File: config.mk
export PLATFORM = ihp-sg13g2
export DESIGN_NAME = sd_modulator
export DESIGN_NICKNAME = d
export VERILOG_FILES = /design/src/rtl/sd_filter_pkg.sv /design/src/rtl/sd_mod_integrator.sv /design/src/rtl/sd_modulator.sv
export SDC_FILE = /design/constraint.sdc
export NUM_CORES = 1
export LEC_CHECK = 0
export BUFFER_PORTS_ARGS = -buffer_cell sg13g2_buf_4
export CAP_MARGIN = 30
export CORE_MARGIN = 17
export CORE_UTILIZATION = 38
export DETAILED_ROUTE_END_ITERATION = 7
export PLACE_DENSITY_LB_ADDON = 0.25
export SLEW_MARGIN = 25
export SYNTH_ARGS = -nofsm -noshare
export SYNTH_HDL_FRONTEND = slang
export SYNTH_SLANG_ARGS = --single-unit
File: constraint.sdc
create_clock -name clk -period 4.1 [get_ports clk]
set_clock_uncertainty 0.1 [all_clocks]
set_input_delay 0.205 -clock clk [delete_from_list [all_inputs] [get_ports clk]]
set_output_delay 0.205 -clock clk [all_outputs]
set_load 0.1 [all_outputs]
File: src/rtl/sd_filter_pkg.sv
// -----------------------------------------------------------------------------
// sd_filter_pkg
// Shared definitions for the sigma-delta transmit and receive paths:
//   - sd_filter_cfg_t    : configuration record of the sd_filter decimator
//   - sd_modulator_cfg_t : configuration record of the sd_modulator
//   - sd_clamp()         : symmetric clamp of a signed value to +/-mag
//   - sd_sat()           : symmetric saturation to a signed width
//   - sd_full_scale()    : full-scale magnitude of a Q1.(w-1) sample
// -----------------------------------------------------------------------------
package sd_filter_pkg;

  // Decimation filter configuration (receive side).
  typedef struct packed {
    int in_w;    // output sample width
    int decim;   // decimation ratio
    int stages;  // CIC order
  } sd_filter_cfg_t;

  // Modulator configuration (transmit side).
  typedef struct packed {
    int in_w;    // input sample width, signed Q1.(in_w-1)
    int osr;     // bit ticks per input sample
    int acc_w;   // integrator width, same LSB weight as the input
    int lim;     // input clamp magnitude
  } sd_modulator_cfg_t;

  // Clamp a signed value into [-mag, +mag].
  function automatic logic signed [63:0] sd_clamp(input logic signed [63:0] value,
                                                  input logic signed [63:0] mag);
    if (value > mag) begin
      return mag;
    end else if (value < -mag) begin
      return -mag;
    end
    return value;
  endfunction

  // Saturate to the symmetric range of a signed word of the given width:
  // +/-(2**(width-1) - 1). The most negative code is never produced, so the
  // two rails have equal magnitude.
  function automatic logic signed [63:0] sd_sat(input logic signed [63:0] value,
                                                input int width);
    return sd_clamp(value, (64'sd1 <<< (width - 1)) - 64'sd1);
  endfunction

  // Magnitude of +FS for a Q1.(in_w-1) sample.
  function automatic logic signed [63:0] sd_full_scale(input int in_w);
    return 64'sd1 <<< (in_w - 1);
  endfunction

endpackage

File: src/rtl/sd_mod_integrator.sv
// -----------------------------------------------------------------------------
// sd_mod_integrator
// Saturating accumulator used for both loop integrators of sd_modulator.
// The saturated next value is exported combinationally so the second stage
// and the quantiser can use it within the same tick.
//
// Ports:
//   clk         in   clock
//   aresetn     in   asynchronous active-low reset (accumulator -> 0)
//   clear_i     in   synchronous clear, priority over en_i
//   en_i        in   accumulate enable (bit-rate tick)
//   delta_i     in   signed increment, ACC_W+2 bits
//   acc_next_o  out  sat(acc + delta_i), the value stored when en_i=1
// -----------------------------------------------------------------------------
module sd_mod_integrator
  import sd_filter_pkg::*;
#(
  parameter int ACC_W = 20
) (
  input  logic                    clk,
  input  logic                    aresetn,
  input  logic                    clear_i,
  input  logic                    en_i,
  input  logic signed [ACC_W+1:0] delta_i,
  output logic signed [ACC_W-1:0] acc_next_o
);

  localparam int SUM_W = ACC_W + 2;

  logic signed [ACC_W-1:0] acc_q;
  logic signed [ACC_W-1:0] acc_d;
  logic signed [SUM_W-1:0] sum;

  // NOTE: every variable of an always_comb gets a default before any branch,
  // otherwise a path that skips the assignment infers a latch.
  always_comb begin
    sum        = SUM_W'(acc_q) + delta_i;
    acc_next_o = ACC_W'(sd_sat(64'(sum), ACC_W));
    acc_d      = acc_q;
    if (clear_i) begin
      acc_d = '0;
    end else if (en_i) begin
      acc_d = acc_next_o;
    end
  end

  // NOTE: sequential state uses non-blocking assignments so every register
  // samples pre-edge values, independent of statement or process order.
  always_ff @(posedge clk or negedge aresetn) begin
    if (!aresetn) begin
      acc_q <= '0;
    end else begin
      acc_q <= acc_d;
    end
  end

endmodule

File: src/rtl/sd_modulator.sv
// -----------------------------------------------------------------------------
// sd_modulator
// Second-order single-bit sigma-delta modulator. Signed PCM samples enter a
// one-entry buffer over a valid/ready handshake; each sample is held for OSR
// bit ticks and shaped by two saturating integrators with +/-FS feedback.
// STF = z^-1, NTF = (1 - z^-1)^2.
//
// Ports:
//   clk       in   clock
//   aresetn   in   asynchronous active-low reset
//   ce        in   bit-rate tick; loop, phase and sample load advance only here
//   clear     in   synchronous clear of all state (priority over ce, accept)
//   s_valid   in   input sample valid
//   s_ready   out  buffer empty (registered, no path from s_valid)
//   s_data    in   signed input sample, clamped to +/-LIM on accept
//   sd_out    out  modulator bit (1 -> +FS, 0 -> -FS)
//   sd_valid  out  one-cycle pulse after each ce tick
//   frame     out  high while phase == 0
//   underrun  out  sticky: a sample period began with an empty buffer
// -----------------------------------------------------------------------------
module sd_modulator
  import sd_filter_pkg::*;
#(
  parameter int IN_W  = 16,
  parameter int OSR   = 64,
  parameter int ACC_W = IN_W + 4,
  parameter int LIM   = 3 * 2 ** (IN_W - 3)
) (
  input  logic                   clk,
  input  logic                   aresetn,
  input  logic                   ce,
  input  logic                   clear,
  input  logic                   s_valid,
  output logic                   s_ready,
  input  logic signed [IN_W-1:0] s_data,
  output logic                   sd_out,
  output logic                   sd_valid,
  output logic                   frame,
  output logic                   underrun
);

  localparam sd_modulator_cfg_t CFG = '{in_w: IN_W, osr: OSR, acc_w: ACC_W, lim: LIM};

  localparam int PH_W  = (CFG.osr > 2) ? $clog2(CFG.osr) : 1;
  localparam int SUM_W = CFG.acc_w + 2;

  localparam logic [PH_W-1:0]         PH_LAST = PH_W'(CFG.osr - 1);
  localparam logic signed [SUM_W-1:0] FS      = SUM_W'(sd_full_scale(CFG.in_w));

  // State
  logic [PH_W-1:0]         phase_q,    phase_d;
  logic signed [IN_W-1:0]  buf_q,      buf_d;
  logic                    buf_full_q, buf_full_d;
  logic signed [IN_W-1:0]  x_cur_q,    x_cur_d;
  logic                    sd_out_q,   sd_out_d;
  logic                    sd_valid_q, sd_valid_d;
  logic                    underrun_q, underrun_d;

  // Loop datapath
  logic signed [SUM_W-1:0] fb;
  logic signed [SUM_W-1:0] int1_delta;
  logic signed [SUM_W-1:0] int2_delta;
  logic signed [ACC_W-1:0] int1_next;
  logic signed [ACC_W-1:0] int2_next;

  // Handshake / sequencing
  logic                    accept;
  logic                    period_end;
  logic signed [IN_W-1:0]  s_data_clamped;

  // ---------------------------------------------------------------------------
  // Loop filter: int1_n = sat(int1 + x - fb); int2_n = sat(int2 + int1_n - fb).
  // The feedback is taken from the previous output bit.
  // ---------------------------------------------------------------------------
  always_comb begin
    fb         = sd_out_q ? FS : -FS;
    int1_delta = SUM_W'(x_cur_q) - fb;
    int2_delta = SUM_W'(int1_next) - fb;
  end

  sd_mod_integrator #(
    .ACC_W (CFG.acc_w)
  ) u_int1 (
    .clk        (clk),
    .aresetn    (aresetn),
    .clear_i    (clear),
    .en_i       (ce),
    .delta_i    (int1_delta),
    .acc_next_o (int1_next)
  );

  sd_mod_integrator #(
    .ACC_W (CFG.acc_w)
  ) u_int2 (
    .clk        (clk),
    .aresetn    (aresetn),
    .clear_i    (clear),
    .en_i       (ce),
    .delta_i    (int2_delta),
    .acc_next_o (int2_next)
  );

  // ---------------------------------------------------------------------------
  // Buffer, phase counter, sample load and quantiser.
  // ---------------------------------------------------------------------------
  always_comb begin
    // s_ready is derived from registered state only, so accept never depends
    // combinationally on itself.
    accept         = s_valid && !buf_full_q;
    period_end     = ce && (phase_q == PH_LAST);
    s_data_clamped = IN_W'(sd_clamp(64'(s_data), 64'(CFG.lim)));

    phase_d    = phase_q;
    buf_d      = buf_q;
    buf_full_d = buf_full_q;
    x_cur_d    = x_cur_q;
    sd_out_d   = sd_out_q;
    sd_valid_d = 1'b0;
    underrun_d = underrun_q;

    if (clear) begin
      // A sample offered during clear is dropped.
      phase_d    = '0;
      buf_d      = '0;
      buf_full_d = 1'b0;
      x_cur_d    = '0;
      sd_out_d   = 1'b0;
      underrun_d = 1'b0;
    end else begin
      if (ce) begin
        phase_d    = period_end ? '0 : phase_q + 1'b1;
        sd_out_d   = !int2_next[ACC_W-1];  // int2_n >= 0
        sd_valid_d = 1'b1;
        if (period_end) begin
          if (buf_full_q) begin
            x_cur_d    = buf_q;
            buf_full_d = 1'b0;
          end else begin
            // x_cur keeps the previous sample for another period.
            underrun_d = 1'b1;
          end
        end
      end
      // Only possible when the buffer was empty before this edge, so it never
      // collides with a load; a sample arriving on the boundary of an empty
      // period is used in the following period.
      if (accept) begin
        buf_d      = s_data_clamped;
        buf_full_d = 1'b1;
      end
    end
  end

  // NOTE: the one-entry buffer is an ordinary register, not a RAM, so it is
  // reset with the rest of the state; only real memory arrays skip reset.
  always_ff @(posedge clk or negedge aresetn) begin
    if (!aresetn) begin
      phase_q    <= '0;
      buf_q      <= '0;
      buf_full_q <= 1'b0;
      x_cur_q    <= '0;
      sd_out_q   <= 1'b0;
      sd_valid_q <= 1'b0;
      underrun_q <= 1'b0;
    end else begin
      phase_q    <= phase_d;
      buf_q      <= buf_d;
      buf_full_q <= buf_full_d;
      x_cur_q    <= x_cur_d;
      sd_out_q   <= sd_out_d;
      sd_valid_q <= sd_valid_d;
      underrun_q <= underrun_d;
    end
  end

  assign s_ready  = !buf_full_q;
  assign sd_out   = sd_out_q;
  assign sd_valid = sd_valid_q;
  assign frame    = (phase_q == '0);
  assign underrun = underrun_q;

endmodule

Word level (Yosys, flattened, before mapping)
Index checks and enable logic that the tools add are counted.
Widths: inputs -> output; s select.
{"block": "word_totals", "elab_cells": 77, "ff_bits": 82}
{"block": "op_classes", "mux": 41, "n_addsub": 5, "order_cmp": 6, "reduce_logical": 14, "eq_ne": 2}
{"op": "$mux 20", "n": 10}
{"op": "$mux 16", "n": 9}
{"op": "$add 20x22->22", "n": 2}
{"op": "$gt 22x20->1 const B", "n": 2}
{"op": "$lt 22x20->1 const B", "n": 2}
{"op": "$mux 22", "n": 1}
{"op": "$sub 16x22->22", "n": 1}
{"op": "$sub 20x22->22", "n": 1}
{"op": "$mux 1", "n": 18}
{"op": "$mux 6", "n": 3}
{"op": "$gt 16x16->1 const B", "n": 1}
{"op": "$lt 16x16->1 const B", "n": 1}
{"op": "$reduce_bool 2->1", "n": 4}
{"op": "$add 6x1->6 const B", "n": 1}
{"op": "$eq 6x6->1 const B", "n": 1}
{"op": "$logic_not 6->1", "n": 1}
{"op": "$reduce_and 3->1", "n": 2}
{"op": "$reduce_bool 3->1", "n": 2}
{"op": "$logic_and 1x1->1", "n": 2}
{"op": "$logic_not 1->1", "n": 2}
{"op": "$ne 2x2->1 const B", "n": 1}
{"op": "$reduce_and 2->1", "n": 1}

Depth between registers and ports, before layout
Gate-level depths: netlist of the first run.
{"block": "logic_depth", "word_depth": 16, "ltp_mapped": 30, "depth_no_buf": 22}

Modules after synthesis
A second synthesis of the first run with hierarchy kept.
{"block": "unflattened", "hier_cells": 1075, "area_unflattened_um2": 14254.5}
{"mod": "sd_mod_integrator", "n_inst": 2, "area_per_inst_um2": 5155.9, "seq_area_each_um2": 979.8, "cells_each": 430}
{"mod": "sd_modulator", "n_inst": 1, "area_per_inst_um2": 3942.7, "seq_area_each_um2": 2057.5, "cells_each": 215}

Least setup slack after synthesis of the first run
Ideal clock, no wire load.
{"block": "synth_path", "kind": "register -> register", "from": "reg sd_out_q (netlist: sd_out)", "to": "reg u_int2.acc_q[9]", "arrival_time_ns": 3.872, "setup_ns": 0.128, "path_buffers": 3, "t_required_ns": 3.872, "path_slack_ns": 0.000, "stages_incl_launch_ff": 26, "path_cell_list": "dfrbpq_1 > xor2_1 > and4_1 > nor3_1 > nor4_2 > nand2b_1 > o21ai_1 > buf_4 > nand3_1 > xnor2_1 > buf_4 > or4_1 > a221oi_1 > a221oi_1 > nor2b_2 > o21ai_1 > buf_1 > nand4_1 > and2_1 > nand3b_1 > or4_1 > or4_1 > nor4_1 > nor3_2 > o21ai_1 > o21ai_1"}
{"block": "synth_via", "elab_chain_cells": 15}
{"item": "from (decl)", "line_no": "sd_modulator.sv:55", "text": "logic sd_out_q, sd_out_d;"}
{"item": "from (signal assigned)", "line_no": "sd_modulator.sv:170", "text": "sd_out_q <= sd_out_d;"}
{"item": "$mux 22 *", "line_no": "sd_modulator.sv:76", "text": "fb = sd_out_q ? FS : -FS;"}
{"item": "$sub 16x22->22", "line_no": "sd_modulator.sv:77", "text": "int1_delta = SUM_W'(x_cur_q) - fb;"}
{"item": "$add 20x22->22", "line_no": "sd_mod_integrator.sv:37", "text": "sum = SUM_W'(acc_q) + delta_i;"}
{"item": "$lt 22x20->1", "line_no": "sd_filter_pkg.sv:32", "text": "end else if (value < -mag) begin"}
{"item": "$mux 1", "line_no": "sd_filter_pkg.sv:32"}
{"item": "$mux 1", "line_no": "sd_filter_pkg.sv:30", "text": "if (value > mag) begin"}
{"item": "$mux 20", "line_no": "sd_filter_pkg.sv:35", "text": "return value;"}
{"item": "$sub 20x22->22 *", "line_no": "sd_modulator.sv:78", "text": "int2_delta = SUM_W'(int1_next) - fb;"}
{"item": "$add 20x22->22 *", "line_no": "sd_mod_integrator.sv:37"}
{"item": "$lt 22x20->1", "line_no": "sd_filter_pkg.sv:32"}
{"item": "$mux 1", "line_no": "sd_filter_pkg.sv:32"}
{"item": "$mux 1", "line_no": "sd_filter_pkg.sv:30"}
{"item": "$mux 20 *", "line_no": "sd_filter_pkg.sv:35"}
{"item": "$mux 20 *", "line_no": "sd_mod_integrator.sv:42", "text": "end else if (en_i) begin"}
{"item": "$mux 20 *", "line_no": "sd_mod_integrator.sv:40", "text": "if (clear_i) begin"}
{"item": "to (signal assigned)", "line_no": "sd_mod_integrator.sv:51", "text": "acc_q <= '0;"}
{"item": "to (signal assigned)", "line_no": "sd_mod_integrator.sv:53", "text": "acc_q <= acc_d;"}
{"item": "to (decl)", "line_no": "sd_mod_integrator.sv:30", "text": "logic signed [ACC_W-1:0] acc_q;"}
Every way passes the cells marked *; elsewhere a longest branch is shown, timed or not. The select of a mux whose other input is x is not followed.
A chain may end at the register's enable or synchronous reset.

Final worst setup path of the first run
{"block": "layout_path", "from": "reg x_cur_q[3]", "to": "reg u_int2.acc_q[11]"}
{"block": "layout_via", "elab_chain_cells": 14}
{"item": "from (decl)", "line_no": "sd_modulator.sv:54", "text": "logic signed [IN_W-1:0] x_cur_q, x_cur_d;"}
{"item": "from (signal assigned)", "line_no": "sd_modulator.sv:169", "text": "x_cur_q <= x_cur_d;"}
{"item": "$sub 16x22->22 *", "line_no": "sd_modulator.sv:77"}
{"item": "$add 20x22->22 *", "line_no": "sd_mod_integrator.sv:37"}
{"item": "$lt 22x20->1", "line_no": "sd_filter_pkg.sv:32"}
{"item": "$mux 1", "line_no": "sd_filter_pkg.sv:32"}
{"item": "$mux 1", "line_no": "sd_filter_pkg.sv:30"}
{"item": "$mux 20 *", "line_no": "sd_filter_pkg.sv:35"}
{"item": "$sub 20x22->22 *", "line_no": "sd_modulator.sv:78"}
{"item": "$add 20x22->22 *", "line_no": "sd_mod_integrator.sv:37"}
{"item": "$lt 22x20->1", "line_no": "sd_filter_pkg.sv:32"}
{"item": "$mux 1", "line_no": "sd_filter_pkg.sv:32"}
{"item": "$mux 1", "line_no": "sd_filter_pkg.sv:30"}
{"item": "$mux 20 *", "line_no": "sd_filter_pkg.sv:35"}
{"item": "$mux 20 *", "line_no": "sd_mod_integrator.sv:42"}
{"item": "$mux 20 *", "line_no": "sd_mod_integrator.sv:40"}
Marked as above.

==> flow_metrics.py, run 1 <==
metrics = {
    "sta": {
        "drv_fanout": 1,
        "max_freq_ghz": 0.237,
        "finalWorstSetupSlack_ns": -0.118,
        "hold_ws_ns": 0.0704,
        "hold_viol": 0,
        "setup_violations": 19,
        "tightest_slew_ns": 0.408,
        "finalMaxSlewViolations": 0,
        "setup_tns_ns": -1.22,
        "period_share_pct": 103,
        "slew_headroom_pct": 83.7,
        "post-route-min-period_ns": 4.22,
        "rsz0062_at_grt": "yes",
    },
    "grt": {
        "grt_pass1_vias": 10100,
        "grt_pass1_wl_um": 62300,
        "grt-ovfl-total": 0,
        "antenna_found_initial": 0,
        "grt_usage_pct": 9.45,
        "grt_max_degree": 17,
    },
    "die": {
        "ioPinCount": 26,
        "die_h_um": 235,
        "nWellTaps": 0,
        "start_util_pct": 39.0,
        "die_w_um": 235,
        "die_area_um2": 55300,
        "rows": 52,
        "fp.coreArea_um2": 39400,
    },
    "critical_path": {
        "critPathLaunchType": "register",
        "critPathSlowestCell": "a22oi_1",
        "max_stage_delay_ns": 0.21,
        "crit_path_end_kind": "register",
        "path_depth": 28,
        "crit_path_frequent_cell": "a221oi_1",
        "crit_arrival_ns": 4.28,
        "crit_fanout": 6,
        "path_buf_inv": 6,
        "reg2reg_depth": 28,
        "critPathKind": "reg -> reg",
        "required_ns": 4.16,
        "path_delay_family": "compound AO/OA/AOI/OAI gates",
    },
    "route": {
        "vias": 10300,
        "wl_metal3_um": 17100,
        "top_layer_used": "Metal5",
        "drt-metal2-wl_um": 20700,
        "wl_metal4_um": 2160,
        "drtPass1Iterations": 4,
        "first_iter_violations": 617,
        "via_per_inst": 6.10,
        "wl_um": 40100,
        "drc_errors": 0,
        "wire_per_inst_um": 23.8,
        "ant_nets": 0,
    },
    "finish": {
        "final_common_cell": "buf_1",
        "layout_common_cells": "buf_1, nor2_1, nand2_1, a21oi_1, o21ai_1",
        "final_area_um2": 19900,
        "areaGrowthSynthToFinish_pct": 29.0,
        "drive_gt1_share_pct": 11.0,
        "diodes": 0,
        "fin_nets": 1691,
    },
    "synth": {
        "synth-seq-area-share_pct": 26.1,
        "syn_area_um2": 15400,
        "synth_ff_type": "dfrbpq_1",
        "postSynthCellCount": 1250,
        "ys_types": 35,
        "synth_area_per_cell_um2": 12.3,
        "synth-seq-cells": 82,
        "ys_warn_count": 1,
        "synth_fp_nets": 1271,
    },
    "cts": {
        "numCtsBuffers": 17,
        "clk_pin_slew_ns": 0.03,
        "clk_latency_ns": 0.30,
        "htree_levels": 4,
        "clockRootBuffer": "buf_8",
        "cts_buffer_depth": 2,
        "cts_tree": "done",
        "clock_sinks": 82,
    },
    "hold_path": {
        "hp-class": "in -> reg",
        "holdPathStages": 4,
    },
    "placed_design": {
        "gp_routability_congestion": 0.483,
        "post_dp_cell_area_um2": 17800,
        "hpwl_um": 31100,
        "numPortBuffers": 25,
    },
    "flow_run": {
        "drv_cap": 0,
    },
    "run_status": {
        "status": "finished with violations",
        "violations": "fanout limit, setup timing",
    },
}
==> final timing paths <==
path / start / endpoint / slack [ns]
max in group asynchronous: aresetn / u_int1.acc_q[18]$_DFFE_PN0P_ / 2.41
worst max-delay path: x_cur_q[3]$_DFFE_PN0P_ / u_int2.acc_q[11]$_DFFE_PN0P_ / -0.12
worst min register to register: buf_q[13]$_DFFE_PN0P_ / buf_q[13]$_DFFE_PN0P_ / 0.18
worst min-delay path: ce / phase_q[2]$_DFFE_PN0P_ / 0.07
worst max register to register: x_cur_q[3]$_DFFE_PN0P_ / u_int2.acc_q[11]$_DFFE_PN0P_ / -0.12
min in group asynchronous: aresetn / buf_q[2]$_DFFE_PN0P_ / 0.36
==> state kept, by name, summed over array words and instances (netlist names) <==
signal	count
buf_full_q	1
buf_q	16
phase_q	6
sd_out	1
sd_valid	1
u_int1.acc_q	20
u_int2.acc_q	20
underrun	1
x_cur_q	16
==> metal layers <==
layer   global-route usage (%)  vias up
Metal5                       0        -
Metal4                   0.228        2
Metal3                    14.9      326
Metal2                    23.5     4659
Metal1                       -     5274
==> synthesized netlist by cell type, drive strengths merged, types with 12 or more instances <==
cell	n	area, um^2
buf	117	1040
nand2b	26	236
xnor2	74	1070
a22oi	43	466
and2	30	272
nor4	17	229
or2	22	200
nand4	31	337
a21o	31	394
nor3	51	484
a221oi	33	479
dfrbpq	82	4020
o21ai	103	934
nor2b	21	194
nand3	48	435
or3	12	152
inv	54	294
and3	23	292
xor2	27	392
nor2	135	987
a21oi	116	1080
nand2	118	856
==> worst reg2reg max path: cells and delay by family (launching register included) <==
| family | cells | stage delay, ns |
|---|---|---|
| XOR/XNOR | 2 | 0.27 |
| AND/OR/NAND/NOR | 10 | 1.40 |
| flip-flops | 1 | 0.20 |
| AO/OA/AOI/OAI | 10 | 1.43 |
| buffers and inverters | 6 | 0.71 |
==> final cells by class <==
type | count | area [um^2]
Fill cell | 2443 | 19600
Multi-Input combinational cell | 997 | 10200
Timing Repair Buffer | 518 | 4450
Sequential cell | 82 | 4050
Clock buffer | 17 | 749
Inverter | 54 | 296
Clock inverter | 14 | 76.2
==> stage by stage <==
step	utilization [%]	setup slack [ns]	instances
3_5_place_dp	45.1	-0.185	1554
3_3_place_gp	45.1	-0.0846	1554
6_report	50.4	-0.118	1682
2_1_floorplan	-	0.0000311	1250
4_1_cts	48.6	0.00306	1629
5_1_grt	50.4	-0.367	1682
==> what timing repair did <==
action | in CTS | in global routing
gates resized for setup | 11 | 75
setup endpoints to repair | 19 | 21
endpoints found under the hold margin | 21 | 0
setup buffers | 25 | 56
hold buffers | 19 | 0
pin swaps | 27 | 97
==> cells by family (layout without fill, tap and decap cells) <==
family / count (synthesis) / after routing / share of synthesized area, %
simple gates: 560 / 560 / 32.8
compound gates: 326 / 326 / 21.8
buf+inv: 171 / 603 / 8.65
xor+xnor: 101 / 101 / 9.53
flops: 82 / 82 / 26.1
mux: 10 / 10 / 1.18
Power of run 1 is not shown: default switching activity piles up to over one toggle a cycle in this logic, so the estimate is an artifact.
==> inputs of run 2 (changes only) <==
--- a/config.mk
+++ b/config.mk
@@ -11,6 +11,7 @@
 export CORE_UTILIZATION = 38
 export DETAILED_ROUTE_END_ITERATION = 7
 export PLACE_DENSITY_LB_ADDON = 0.25
+export RECOVER_POWER = 100
 export SLEW_MARGIN = 25
 export SYNTH_ARGS = -nofsm -noshare
 export SYNTH_HDL_FRONTEND = slang
==> flow_metrics.py, run 2 (same netlist as run 1, synthesis figures left out) <==
metrics = {
    "route": {
        "via_per_inst": 6.15,
        "drc_errors": 0,
        "first_iter_violations": 613,
        "drtPass1Iterations": 5,
        "ant_nets": 0,
        "vias": 10300,
        "wire_per_inst_um": 23.8,
        "wl_um": 40100,
    },
    "placed_design": {
        "post_dp_cell_area_um2": 17800,
        "numPortBuffers": 25,
        "gp_routability_congestion": 0.483,
        "dpl.cell_count": 1554,
        "hpwl_um": 31100,
    },
    "finish": {
        "final_cells": 1682,
        "post-route-util_pct": 50.2,
        "final_common_cell": "buf_1",
        "fillers": 2448,
        "multiInputGateArea_um2": 10200,
        "fin_nets": 1691,
        "reg_top3": "u_int1.acc_q (20), u_int2.acc_q (20)",
        "diodes": 0,
        "layout_common_cells": "buf_1, nor2_1, nand2_1, a21oi_1, o21ai_1",
        "ff_latch_area_um2": 4050,
        "final_area_um2": 19800,
        "areaGrowthSynthToFinish_pct": 28.7,
        "drive_gt1_share_pct": 10.5,
    },
    "sta": {
        "slew_headroom_pct": 83.0,
        "finalWorstSetupSlack_ns": -0.121,
        "tightest_slew_ns": 0.427,
        "setup_violations": 19,
        "hold_viol": 0,
        "finalMaxSlewViolations": 0,
        "period_share_pct": 103,
        "drv_fanout": 1,
        "rsz0062_at_grt": "yes",
        "setup_tns_ns": -1.29,
        "max_freq_ghz": 0.237,
        "post-route-min-period_ns": 4.22,
    },
    "critical_path": {
        "path_buf_inv": 6,
        "path_delay_family": "compound AO/OA/AOI/OAI gates",
        "critPathLaunchType": "register",
        "crit_fanout": 6,
        "r2r-start": "x_cur_q[3]$_DFFE_PN0P_",
        "max_stage_delay_ns": 0.21,
        "critPathKind": "reg -> reg",
        "critPathSlowestCell": "a22oi_1",
        "crit_arrival_ns": 4.28,
        "crit_path_frequent_cell": "a221oi_1",
        "required_ns": 4.16,
        "crit_start": "x_cur_q[3]$_DFFE_PN0P_",
        "crit_path_end_kind": "register",
    },
    "cts": {
        "clockRootBuffer": "buf_8",
        "htree_levels": 4,
        "clk_latency_ns": 0.30,
        "clock_sinks": 82,
        "cts_buffer_depth": 2,
        "numCtsBuffers": 17,
        "clk_pin_slew_ns": 0.03,
        "cts_tree": "done",
    },
    "die": {
        "nWellTaps": 0,
        "fp.coreArea_um2": 39400,
        "die_area_um2": 55300,
        "ioPinCount": 26,
        "rows": 52,
        "die_h_um": 235,
        "start_util_pct": 39.0,
        "die_w_um": 235,
    },
    "hold_path": {
        "hp-class": "in -> reg",
        "hp-start": "ce",
    },
    "grt": {
        "grt_pass1_wl_um": 62300,
        "grt_max_degree": 17,
        "grt_pass1_vias": 10100,
        "grt-ovfl-total": 0,
        "antenna_found_initial": 0,
        "grt_usage_pct": 9.45,
    },
    "flow_run": {
        "drv_cap": 0,
    },
    "run_status": {
        "status": "finished with violations",
        "violations": "fanout limit, setup timing",
    },
}
-- run 2: worst paths after layout --
path	to	slack [ns]	cells past startpoint
min reg2reg	buf_q[13]$_DFFE_PN0P_	0.18	2
max reg2reg	u_int2.acc_q[11]$_DFFE_PN0P_	-0.12	28
max in group asynchronous	u_int1.acc_q[18]$_DFFE_PN0P_	2.36	7
max	u_int2.acc_q[11]$_DFFE_PN0P_	-0.12	28
min	phase_q[2]$_DFFE_PN0P_	0.07	4
min in group asynchronous	buf_q[0]$_DFFE_PN0P_	0.41	2
-- run 2: metrics by stage --
| stage | setup WS (ns) | hold WS, ns |
|---|---|---|
| 3_3_place_gp | -0.0846 | 0.180 |
| 2_1_floorplan | 0.0000311 | 0.161 |
| 4_1_cts | 0.00306 | 0.0469 |
| 6_report | -0.121 | 0.0682 |
| 3_5_place_dp | -0.185 | 0.176 |
| 5_1_grt | -0.367 | 0.0491 |
-- run 2: layout make-up --
| type | count | area share (%) |
|---|---|---|
| flip-flops and latches | 82 | 20.4 |
| multi-input cells | 997 | 51.7 |
| clock buffers | 17 | 3.78 |
| clock inverters | 14 | 0.385 |
| repair buffers | 518 | 22.2 |
| inverters | 54 | 1.49 |
-- run 2: worst min-delay path, cell delays in order --
cell and delay, ns:
buf_4 0.07, nand3_1 0.06, xnor2_1 0.08, nor2_1 0.03
-- run 2: timing repair --
item	in CTS	in global routing
endpoints found under the setup margin	19	21
pin swaps	27	97
setup buffers	25	56
endpoints found under the hold margin	21	0
hold buffers	19	0
gates resized for setup	11	75
gates cloned	0	0
-- run 2: metal layers --
metal / vias up / share of wire [%] / wire length (um) / global-route usage (%)
Metal2: 4707 / 52 / 20700 / 23.5
Metal4: 6 / 5.4 / 2150 / 0.228
Metal5: - / 0.12 / 48 / 0
Metal1: 5279 / - / - / -
Metal3: 345 / 43 / 17100 / 14.9
Power of run 2 is left out for the same reason.
